### config.mk
export PLATFORM = ihp-sg13g2
export DESIGN_NAME = i2c_master_ctrl
export DESIGN_NICKNAME = d
export VERILOG_FILES = /design/src/rtl/i2c_pkg.sv /design/src/rtl/i2c_quarter_timer.sv /design/src/rtl/i2c_master_ctrl.sv
export SDC_FILE = /design/constraint.sdc
export NUM_CORES = 1
export LEC_CHECK = 0
export BUFFER_PORTS_ARGS = -buffer_cell sg13g2_buf_4
export CORE_ASPECT_RATIO = 0.6
export CORE_MARGIN = 20
export CORE_UTILIZATION = 60
export DETAILED_ROUTE_END_ITERATION = 7
export PLACE_DENSITY_LB_ADDON = 0.05
export SYNTH_ARGS = -nofsm -noshare
export SYNTH_HDL_FRONTEND = slang
export SYNTH_SLANG_ARGS = --single-unit
### constraint.sdc
create_clock -name CLK -period 4.1 [get_ports CLK]
set_input_delay 0.205 -clock CLK [delete_from_list [all_inputs] [get_ports CLK]]
set_output_delay 0.205 -clock CLK [all_outputs]
set_load 0.02 [all_outputs]
### src/rtl/i2c_pkg.sv
// Shared types and constants for the I2C register-access master.
package i2c_pkg;
  typedef enum logic [3:0] {
    ST_IDLE, ST_START, ST_ADDR, ST_ACK1, ST_REG, ST_ACK2, ST_DATA, ST_ACK3, ST_STOP
  } state_t;

  localparam logic       RW_READ          = 1'b1;
  localparam logic       RW_WRITE         = 1'b0;
  localparam logic [6:0] SLAVE_ID_DEFAULT = 7'h05;

  typedef logic [1:0] qidx_t;
endpackage

### src/rtl/i2c_quarter_timer.sv
// Divides CLK into quarter-bit slots: q index, quarter-start strobe and slot-end flag.
module i2c_quarter_timer
  import i2c_pkg::*;
#(
  parameter int Q_DIV = 31
) (
  input  logic  CLK,
  input  logic  Reset,
  input  logic  clr,
  output qidx_t q,
  output logic  qstart,
  output logic  slot_end
);
  localparam logic [7:0] QMAX = 8'(Q_DIV - 1);

  logic [7:0] cnt;

  always_ff @(posedge CLK or posedge Reset) begin
    if (Reset) begin
      cnt <= '0;
      q   <= '0;
    end else if (clr) begin
      cnt <= '0;
      q   <= '0;
    end else if (cnt == QMAX) begin
      cnt <= '0;
      q   <= q + 2'd1;
    end else begin
      cnt <= cnt + 8'd1;
    end
  end

  assign qstart   = (cnt == 8'd0);
  assign slot_end = (q == 2'd3) && (cnt == QMAX);
endmodule

### src/rtl/i2c_master_ctrl.sv
// I2C master sequencer: START, {ID,RW}, REG, DATA, STOP with ACK checks per byte.
// Define I2C_RETRY_EN to retry an address NACK up to MAX_RETRY times.
module i2c_master_ctrl
  import i2c_pkg::*;
#(
  parameter int Q_DIV     = 31,
  parameter int MAX_RETRY = 2
) (
  input  logic       CLK,
  input  logic       Reset,
  input  logic       req,
  input  logic       rw,
  input  logic [6:0] dev_id,
  input  logic [7:0] reg_addr,
  input  logic [7:0] wdata,
  input  logic       iSDA,
  output logic       SCL,
  output logic       oSDA_oe,
  output logic       busy,
  output logic       done,
  output logic       nack_err,
  output logic [7:0] rdata
);
  state_t     state, nxt;
  qidx_t      q;
  logic       qstart, slot_end, q3_first;
  logic       rw_q, ack_s;
  logic [6:0] id_q;
  logic [7:0] reg_q, wd_q, rx_sh, tx_byte;
  logic [2:0] bitcnt;
  logic       byte_st, ack_st, rd_data_st, nack_hit;
  logic       retry_pend, retry_take;

  i2c_quarter_timer #(.Q_DIV(Q_DIV)) u_qt (
    .CLK      (CLK),
    .Reset    (Reset),
    .clr      (state == ST_IDLE),
    .q        (q),
    .qstart   (qstart),
    .slot_end (slot_end)
  );

  assign q3_first   = qstart && (q == 2'd3);
  assign byte_st    = (state == ST_ADDR) || (state == ST_REG) || (state == ST_DATA);
  assign ack_st     = (state == ST_ACK1) || (state == ST_ACK2) || (state == ST_ACK3);
  assign rd_data_st = (state == ST_DATA) && (rw_q == RW_READ);
  // ACK3 on a read is the master's own NACK, not a slave error
  assign nack_hit   = slot_end && ack_s &&
                      ((state == ST_ACK1) || (state == ST_ACK2) ||
                       ((state == ST_ACK3) && (rw_q == RW_WRITE)));

  always_comb begin
    case (state)
      ST_ADDR: tx_byte = {id_q, rw_q};
      ST_REG:  tx_byte = reg_q;
      default: tx_byte = wd_q;
    endcase
  end

  always_ff @(posedge CLK or posedge Reset) begin
    if (Reset) state <= ST_IDLE;
    else       state <= nxt;
  end

  always_comb begin
    nxt     = state;
    SCL     = 1'b1;
    oSDA_oe = 1'b0;
    case (state)
      ST_IDLE:  if (req) nxt = ST_START;
      ST_START: begin
        oSDA_oe = q[1];
        if (slot_end) nxt = ST_ADDR;
      end
      ST_ADDR, ST_REG, ST_DATA: begin
        SCL     = q[1];
        oSDA_oe = rd_data_st ? 1'b0 : ~tx_byte[3'd7 - bitcnt];
        if (slot_end && bitcnt == 3'd7)
          nxt = (state == ST_ADDR) ? ST_ACK1 : (state == ST_REG) ? ST_ACK2 : ST_ACK3;
      end
      ST_ACK1: begin
        SCL = q[1];
        if (slot_end) nxt = ack_s ? ST_STOP : ST_REG;
      end
      ST_ACK2: begin
        SCL = q[1];
        if (slot_end) nxt = ack_s ? ST_STOP : ST_DATA;
      end
      ST_ACK3: begin
        SCL = q[1];
        if (slot_end) nxt = ST_STOP;
      end
      ST_STOP: begin
        SCL     = q[1];
        oSDA_oe = (q != 2'd3);
        if (slot_end) nxt = retry_pend ? ST_START : ST_IDLE;
      end
      default: nxt = ST_IDLE;
    endcase
  end

  always_ff @(posedge CLK or posedge Reset) begin
    if (Reset) begin
      rw_q     <= 1'b0;
      id_q     <= '0;
      reg_q    <= '0;
      wd_q     <= '0;
      rx_sh    <= '0;
      bitcnt   <= '0;
      ack_s    <= 1'b0;
      busy     <= 1'b0;
      done     <= 1'b0;
      nack_err <= 1'b0;
      rdata    <= '0;
    end else begin
      done <= 1'b0;
      if (state == ST_IDLE && req) begin
        rw_q     <= rw;
        id_q     <= dev_id;
        reg_q    <= reg_addr;
        wd_q     <= wdata;
        bitcnt   <= '0;
        busy     <= 1'b1;
        nack_err <= 1'b0;
      end
      if (q3_first && ack_st)     ack_s <= iSDA;
      if (q3_first && rd_data_st) rx_sh <= {rx_sh[6:0], iSDA};
      // 3-bit counter wraps to 0 after each byte
      if (slot_end && byte_st)    bitcnt <= bitcnt + 3'd1;
      if (nack_hit && !retry_take) nack_err <= 1'b1;
      if (state == ST_STOP && slot_end && !retry_pend) begin
        busy <= 1'b0;
        done <= 1'b1;
        if (rw_q == RW_READ && !nack_err) rdata <= rx_sh;
      end
    end
  end

`ifdef I2C_RETRY_EN
  logic [7:0] retry_cnt;

  assign retry_take = slot_end && ack_s && (state == ST_ACK1) &&
                      (retry_cnt < 8'(MAX_RETRY));

  always_ff @(posedge CLK or posedge Reset) begin
    if (Reset) begin
      retry_cnt  <= '0;
      retry_pend <= 1'b0;
    end else if (state == ST_IDLE && req) begin
      retry_cnt  <= '0;
      retry_pend <= 1'b0;
    end else if (retry_take) begin
      retry_cnt  <= retry_cnt + 8'd1;
      retry_pend <= 1'b1;
    end else if (state == ST_STOP && slot_end) begin
      retry_pend <= 1'b0;
    end
  end
`else
  assign retry_take = 1'b0;
  assign retry_pend = 1'b0;
`endif
endmodule
==> metrics.md, run 1 <==
| Metric | Value |
|---|---|
| Clock sink count | `61` |
| Total half-perimeter wirelength after legalization and detailed placement | `7.33 mm` |
| Failing checks | `max-fanout violations` |
| Primary FF master, synth | `dfrbpq_1` |
| Maximum clock insertion buffer count | `2` |
| Top area cells in the synthesized netlist | `dfrbpq_1, mux2_1, nor2_1` |
| Leakage dissipation | `168 nW` |
| Placement Cell Area | `5970 µm²` |
| Kind of capture point of the worst setup path | `primary output` |
| Unique masters post-synth | `29` |
| Area added between synthesis and finish | `19.2%` |
| Top cells by instance count after synthesis | `dfrbpq_1, mux2_1, nor2_1` |
| TritonCTS clock tree | `done` |
| Area fraction of the dominant cell type after synthesis | `55.9%` |
| GR Layer Usage Metal4 | `0.0257%` |
| Insertion delay to the later sink of the worst-skew pair | `0.33 ns` |
| Count of pins on the block boundary | `41` |
| Most used routing layer | `Metal2` |
| Crit path from | `state[0]` |
| Fraction of the yosys area taken by sequential cells | `55.9%` |
| Worst-path fanout max | `8` |
| Gate count after technology mapping | `271` |
| Count of hold-fix buffers inserted at cts | `0` |
| Fin area | `6370 µm²` |
| Per-cell routed wire length | `28.0 µm` |
| Number of max-fanout violations in the final report | `1` |
| Worst Slack Setup Final | `1.99 ns` |
| Number of pins exceeding their max-slew limit in the final report | `0` |
| Number of detailed-routing iterations run before antenna repair | `4` |
| Warning count from the yosys run | `1` |
| Flip-flop and latch count after synthesis | `61` |
| Initial antenna violation count | `0` |
| Post-synthesis compound-gate area fraction | `7.02%` |
| Max-Slew Margin vs Limit | `78.6%` |
| I/O Buffers | `40` |
| CTS HTree Levels | `4` |
| Layout Skew | `0.00473 ns` |
| Reg-to-reg endpoint | `reg_q[3]` |
| Type of the tightest min-delay check | `primary input to register` |
| RSZ-0062 raised after global routing | `false` |
| TritonCTS Buffers | `17` |
| Hold Path Depth | `2` |
| Count leader, synth | `dfrbpq_1` |
| Xor-xnor portion of the synthesized cell area | `2.44%` |
| DRC violation total after the first TritonRoute iteration | `207` |
| Row Count | `18` |
| Origin of the critical flop-to-flop path | `state[0]` |
| Via count of the first global-routing pass | `2,400` |
| Metal4 wire length | `138 µm` |
| GRT Metal2 Usage | `17.6%` |
| Mux share of post-synthesis cell area | `13.9%` |
| Setup TNS | `0 ns` |
| Worst R2R Setup Slack | `2.35 ns` |
| Least-Margin Pin Slew | `0.536 ns` |
| Number of antenna diodes | `0` |
| Fraction of layout cells with a size suffix above 1 | `17.5%` |
| Total via count in the routed design | `2,240` |
| Clock Tree Root | `buf_4` |
| Area of the core | `8260 µm²` |
| Startpoint Class | `register` |
| Clk slew on worst S/H paths | `0.03 ns` |
| Number of tap instances | `0` |
| Peak supply drop | `3300 µV` |
| Period utilisation layout | `51.5%` |
| Drc violations | `0` |
| WHS Endpoint | `reg_q[2]` |
| Global-route wire length before repair | `15.4 mm` |
| Hold violation total from the final report | `0` |
| Metal2 WL | `4.64 mm` |
| Data required time at the worst endpoint | `3.89 ns` |
| Minimum clock period | `2.11 ns` |
| Count of cells along the worst register-to-register path | `7` |
| Setup repair bufs after CTS | `0` |
| GPL Wtd Cong | `0.488` |
| Worst slack, placed | `2.35 ns` |
| Hold Path Origin | `reg_addr[2]` |
| Result of the run | `complete, but fails checks` |
| Metal3 usage in global routing | `13.2%` |
| Core Util, Final | `77.1%` |
| Largest net degree at the start of global routing | `17` |
| Total routed wirelength | `9.59 mm` |
| Final-report setup violation count | `0` |
| Biggest area consumer among synthesized cells | `dfrbpq_1` |
| Power per standard cell area | `201 nW/µm²` |
| Simple-gate portion of the synthesized area | `17.1%` |
| Syn avg cell area | `19.7 µm²` |
| Arrival time of data at the critical path endpoint | `1.90 ns` |
| Max-capacitance violation count | `0` |
| Layout Nets | `369` |
| Remaining global-route overflow | `0` |
| Critical path type | `register to primary output` |
| Synthesized area | `5350 µm²` |
| Metal3 wire length | `4.78 mm` |
| Largest family of logic cells by synthesized area | `simple AND/OR/NAND/NOR gates` |
| Net count of the mapped netlist | `299` |
| Detail-routed via count per cell | `6.55` |
| Y dimension of the die | `113 µm` |
| Horizontal extent of the die | `162 µm` |
| Fmax | `474 MHz` |
| Area of the die | `18,300 µm²` |
| Resized Gates After CTS | `0` |
| All-Layer GR Usage | `7.56%` |
| Effective utilization at floorplan | `64.7%` |
| Antenna Nets Post-Route | `0` |
routing by layer:
layer / vias to the layer above / part of all wire (%)
Metal1: 1150 / -
Metal2: 1038 / 48
Metal3: 46 / 50
Metal4: 6 / 1.4
Metal5: - / 0.27
registers in the layout, indices dropped and copies added (netlist names), 2 cells and up:
name      flops
id_q          7
reg_q         8
bitcnt        3
u_qt.q        2
rx_sh         8
wd_q          8
u_qt.cnt      8
rdata         8
state         4
through the flow:
stage                     cells  total power, mW  hold WS (ns)
after floorplan             271            0.808         0.297
after global placement      322            0.826         0.285
after detailed placement    322            0.826         0.293
after CTS                   342             1.28        0.0558
after global routing        342             1.31        0.0397
final                       342             1.28        0.0667
logic make-up after synthesis:
logic type,count (synthesis)
flip-flops,61
multiplexers,41
AND/OR/NAND/NOR,99
XOR/XNOR,9
buffers and inverters,24
AO/OA/AOI/OAI,37
where the power goes:
part	total, mW	internal, mW	switching, mW
sequential	0.794	0.793	0.000562
combinational	0.0243	0.0136	0.0106
clock	0.462	0.295	0.167
total	1.28	1.10	0.178
how the worst max path moves through the flow:
stage	endpoint	slack [ns]	cells after the start
floorplan	ack_s	2.62	1
global placement	oSDA_oe	2.41	9
detailed placement	rdata[3]	2.35	4
CTS	oSDA_oe	2.04	9
global route	oSDA_oe	1.90	9
finish	oSDA_oe	1.99	9
worst max-delay path, cell delays in order, from the launching register on:
cell and delay [ns]:
dfrbpq_1 0.17, buf_1 0.13, nor2_1 0.29, buf_1 0.21
a21oi_1 0.10, or4_1 0.20, and4_1 0.10, a221oi_1 0.16
o21ai_1 0.10, buf_4 0.11
layout make-up:
cell class,instances,area (µm²)
clock buffers,17,392
clock inverters,3,16.3
fillers,318,1890
inverters,11,59.9
multi-input cells,186,2160
flip-flops and latches,61,2990
repair buffers,64,755
layout by cell type (no fill, tap or decap):
cell type  count
dfrbpq_1      61
nand3b_1       3
and2_1         3
nand4_1        6
nand3_1       11
inv_1         14
nand2b_1       4
buf_1         24
or2_1          4
a221oi_1       4
buf_4         41
nor2_1        26
nor4_1         5
xor2_1         7
nand2_1       15
a21oi_1       10
o21ai_1       16
and4_1         2
nor4_2         2
nor2b_1        4
nor3_1        10
a22oi_1        4
buf_8         16
xnor2_1        2
a21o_1         3
or4_1          2
nor3_2         1
and3_1         1
mux2_1        41
(Power assumes the default switching activity.)
==> run 2: changes to the inputs <==
--- a/config.mk
+++ b/config.mk
@@ -5,10 +5,11 @@
 export SDC_FILE = /design/constraint.sdc
 export NUM_CORES = 1
 export LEC_CHECK = 0
+export ABC_AREA = 1
 export BUFFER_PORTS_ARGS = -buffer_cell sg13g2_buf_4
 export CORE_ASPECT_RATIO = 0.6
 export CORE_MARGIN = 20
-export CORE_UTILIZATION = 60
+export CORE_UTILIZATION = 57
 export DETAILED_ROUTE_END_ITERATION = 7
 export PLACE_DENSITY_LB_ADDON = 0.05
 export SYNTH_ARGS = -nofsm -noshare
==> constraint.sdc (replaced) <==
create_clock -name CLK -period 2 [get_ports CLK]
set_input_delay 0.1 -clock CLK [delete_from_list [all_inputs] [get_ports CLK]]
set_output_delay 0.1 -clock CLK [all_outputs]
set_load 0.02 [all_outputs]
==> metrics.md, run 2 <==
| Metric | Value |
|---|---|
| Reg-to-reg endpoint | `wd_q[0]` |
| Number of tap instances | `0 (unchanged)` |
| Primary FF master, synth | `dfrbpq_1` |
| Fraction of the yosys area taken by sequential cells | `55.2% (-0.64 points)` |
| RSZ-0062 raised after global routing | `false` |
| Worst R2R Setup Slack | `0.48 ns (-1.87 ns)` |
| Maximum clock insertion buffer count | `2 (unchanged)` |
| Clock sink count | `61 (unchanged)` |
| Flip-flop and latch count after synthesis | `61 (unchanged)` |
| Max-Slew Margin vs Limit | `87.7% (+9.1 points)` |
| Tot Pwr | `4.21 mW (+230%)` |
| Mux share of post-synthesis cell area | `7.04% (-6.9 points)` |
| Final-report setup violation count | `0 (unchanged)` |
| Worst Slack Setup Final | `0.273 ns (-1.72 ns)` |
| Largest family of logic cells by synthesized area | `simple AND/OR/NAND/NOR gates` |
| Count of hold-fix buffers inserted at cts | `25 (+25)` |
| Max-capacitance violation count | `0 (unchanged)` |
| Minimum clock period | `1.73 ns` |
| Critical path type | `register to primary output` |
| TritonCTS clock tree | `done` |
| Data required time at the worst endpoint | `1.90 ns (-1.99 ns)` |
| Least-Margin Pin Slew | `0.307 ns (-0.229 ns)` |
| Unique masters post-synth | `25 (-14%)` |
| Insertion delay to the later sink of the worst-skew pair | `0.33 ns (about the same)` |
| Remaining global-route overflow | `0 (unchanged)` |
| Per-cell routed wire length | `21.6 µm (-23%)` |
| Kind of capture point of the worst setup path | `primary output` |
| Area of the die | `19,100 µm² (+4.5%)` |
| Area fraction of the dominant cell type after synthesis | `55.2% (-0.64 points)` |
| Arrival time of data at the critical path endpoint | `1.63 ns (-0.27 ns)` |
| Worst slack, placed | `0.538 ns (-1.81 ns)` |
| Endpoint of the worst setup timing path | `oSDA_oe` |
| Period utilisation layout | `86.3%` |
| Layout Nets | `449 (+22%)` |
| Biggest area consumer among synthesized cells | `dfrbpq_1` |
| Number of inserted filler cells in the final layout | `359 (+13%)` |
| Failing checks | `max-fanout violations` |
| Xor-xnor portion of the synthesized cell area | `0% (-2.4 points)` |
| Top cells by instance count after synthesis | `dfrbpq_1, nand2_1, nor2_1` |
| I/O Buffers | `40 (unchanged)` |
| Leakage dissipation | `195 nW (+17%)` |
| Net count of the mapped netlist | `352 (+18%)` |
| Via count of the first global-routing pass | `2,466 (+2.8%)` |
| Type of the tightest min-delay check | `primary input to asynchronous set/reset pin` |
| Count of cells along the worst register-to-register path | `8 (+1)` |
| Power per standard cell area | `618 nW/µm² (+210%)` |
| Fin area | `6810 µm² (+6.9%)` |
| Total via count in the routed design | `2,344 (+4.6%)` |
| Area added between synthesis and finish | `25.9%` |
| Y dimension of the die | `115 µm (+2.1%)` |
| TritonCTS Buffers | `17 (unchanged)` |
| Most common cell after layout, fill and taps aside | `dfrbpq_1` |
| Row Count | `19 (+1)` |
| All-Layer GR Usage | `6.82% (-0.75 points)` |
| Area of the core | `9000 µm² (+8.9%)` |
| Post-synthesis compound-gate area fraction | `7.27% (+0.26 points)` |
| Count of pins on the block boundary | `41 (unchanged)` |
| Fraction of layout cells with a size suffix above 1 | `19.4% (+1.9 points)` |
| Final non-filler cell total | `422 (+23%)` |
| Placement Cell Area | `5990 µm² (+0.49%)` |
| Peak supply drop | `10,900 µV (+230%)` |
| CTS HTree Levels | `4 (unchanged)` |
| Antenna Nets Post-Route | `0 (unchanged)` |
| Clk slew on worst S/H paths | `0.03 ns (about the same)` |
| Number of pins exceeding their max-slew limit in the final report | `0 (unchanged)` |
| Setup repair bufs after CTS | `0 (unchanged)` |
| Resized Gates After CTS | `0 (unchanged)` |
| Warning count from the yosys run | `1 (unchanged)` |
| Total half-perimeter wirelength after legalization and detailed placement | `6.74 mm (-8.1%)` |
| Detail-routed via count per cell | `5.55 (-15%)` |
| Simple-gate portion of the synthesized area | `23.7% (+6.7 points)` |
| Startpoint Class | `register` |
| Setup TNS | `0 ns (unchanged)` |
| Fmax | `579 MHz` |
| Layout Skew | `0.00337 ns (-0.00136 ns)` |
| Gate count after technology mapping | `324 (+20%)` |
| Hold violation total from the final report | `0 (unchanged)` |
| Crit path from | `state[1]` |
| Result of the run | `complete, but fails checks` |
| Worst-path fanout max | `7 (-1)` |
| Most frequent cells in the layout | `dfrbpq_1, nand2_1, buf_4` |
| Top area cells in the synthesized netlist | `dfrbpq_1, nand2_1, mux2_1` |
| Post-Place Cells | `377 (+17%)` |
| Largest net degree at the start of global routing | `17 (unchanged)` |
| Total routed wirelength | `9.10 mm (-5.1%)` |
| Horizontal extent of the die | `166 µm (+2.4%)` |
| Number of detailed-routing iterations run before antenna repair | `4 (unchanged)` |
| Clock Tree Root | `buf_4` |
| Effective utilization at floorplan | `60.1% (-4.6 points)` |
| Initial antenna violation count | `0 (unchanged)` |
| Number of max-fanout violations in the final report | `1 (unchanged)` |
| Count leader, synth | `dfrbpq_1` |
| Number of antenna diodes | `0 (unchanged)` |
| Syn avg cell area | `16.7 µm² (-15%)` |
| Origin of the critical flop-to-flop path | `state[3]` |
| Synthesized area | `5410 µm² (+1.2%)` |
| Drc violations | `0 (unchanged)` |
| Global-route wire length before repair | `14.8 mm (-3.9%)` |
| GPL Wtd Cong | `0.513 (+5.1%)` |
| DRC violation total after the first TritonRoute iteration | `103 (-50%)` |
## run 2: final cells by class
| cell class | instances | area, µm² | area share (%) |
|---|---|---|---|
| timing repair buffer | 84 | 1130 | 16.6 |
| sequential | 61 | 2990 | 43.9 |
| clock inverter | 3 | 16.3 | 0.240 |
| clock buffer | 17 | 392 | 5.75 |
| multi-input combinational | 218 | 2060 | 30.2 |
| inverter | 39 | 227 | 3.33 |
## run 2: metrics by stage
stage                     util, %  hold slack (ns)
after global placement       66.6            0.267
after detailed placement     66.6            0.273
after CTS                    75.7            0.125
final                        75.7            0.133
after floorplan                 -            0.199
after global routing         75.7            0.125
## run 2: worst min path at each step
stage	start	endpoint	slack [ns]	depth (start not counted)
after global placement	wdata[7]	wd_q[7]	0.27	3
after floorplan	dev_id[5]	id_q[5]	0.20	2
after CTS	Reset	u_qt.cnt[1]	0.13	2
after global routing	Reset	u_qt.cnt[1]	0.12	2
after detailed placement	wdata[7]	wd_q[7]	0.27	3
final	Reset	u_qt.cnt[2]	0.13	2
## run 2: power by group
group	total, mW	internal (mW)	switching, mW
combinational	0.988	0.476	0.512
clock	0.935	0.605	0.330
sequential	2.29	2.13	0.154
total	4.21	3.22	0.996
## run 2: cell families after synthesis
| group | after synthesis |
|---|---|
| buffers and inverters | 45 |
| DFF | 61 |
| muxes | 21 |
| AOI/OAI and AO/OA | 42 |
| and+or+nand+nor | 155 |
## run 2: worst max-delay path, stage by stage (launching register included)
cell	delay (ns)
dfrbpq_1	0.25
inv_2	0.06
nor2_2	0.09
nand2_2	0.08
buf_1	0.14
nand2_2	0.09
inv_1	0.05
nand2_1	0.04
nand2_1	0.05
nand2_1	0.04
nor2b_1	0.10
nand2_1	0.06
nand2_1	0.05
nand2_1	0.06
nand2_1	0.05
buf_4	0.10
## run 2: layer usage
metal / wire (µm) / track usage (%)
Metal3: 4400 / 11.8
Metal4: 104 / 0
Metal2: 4590 / 16.0
Metal5: 0 / 0
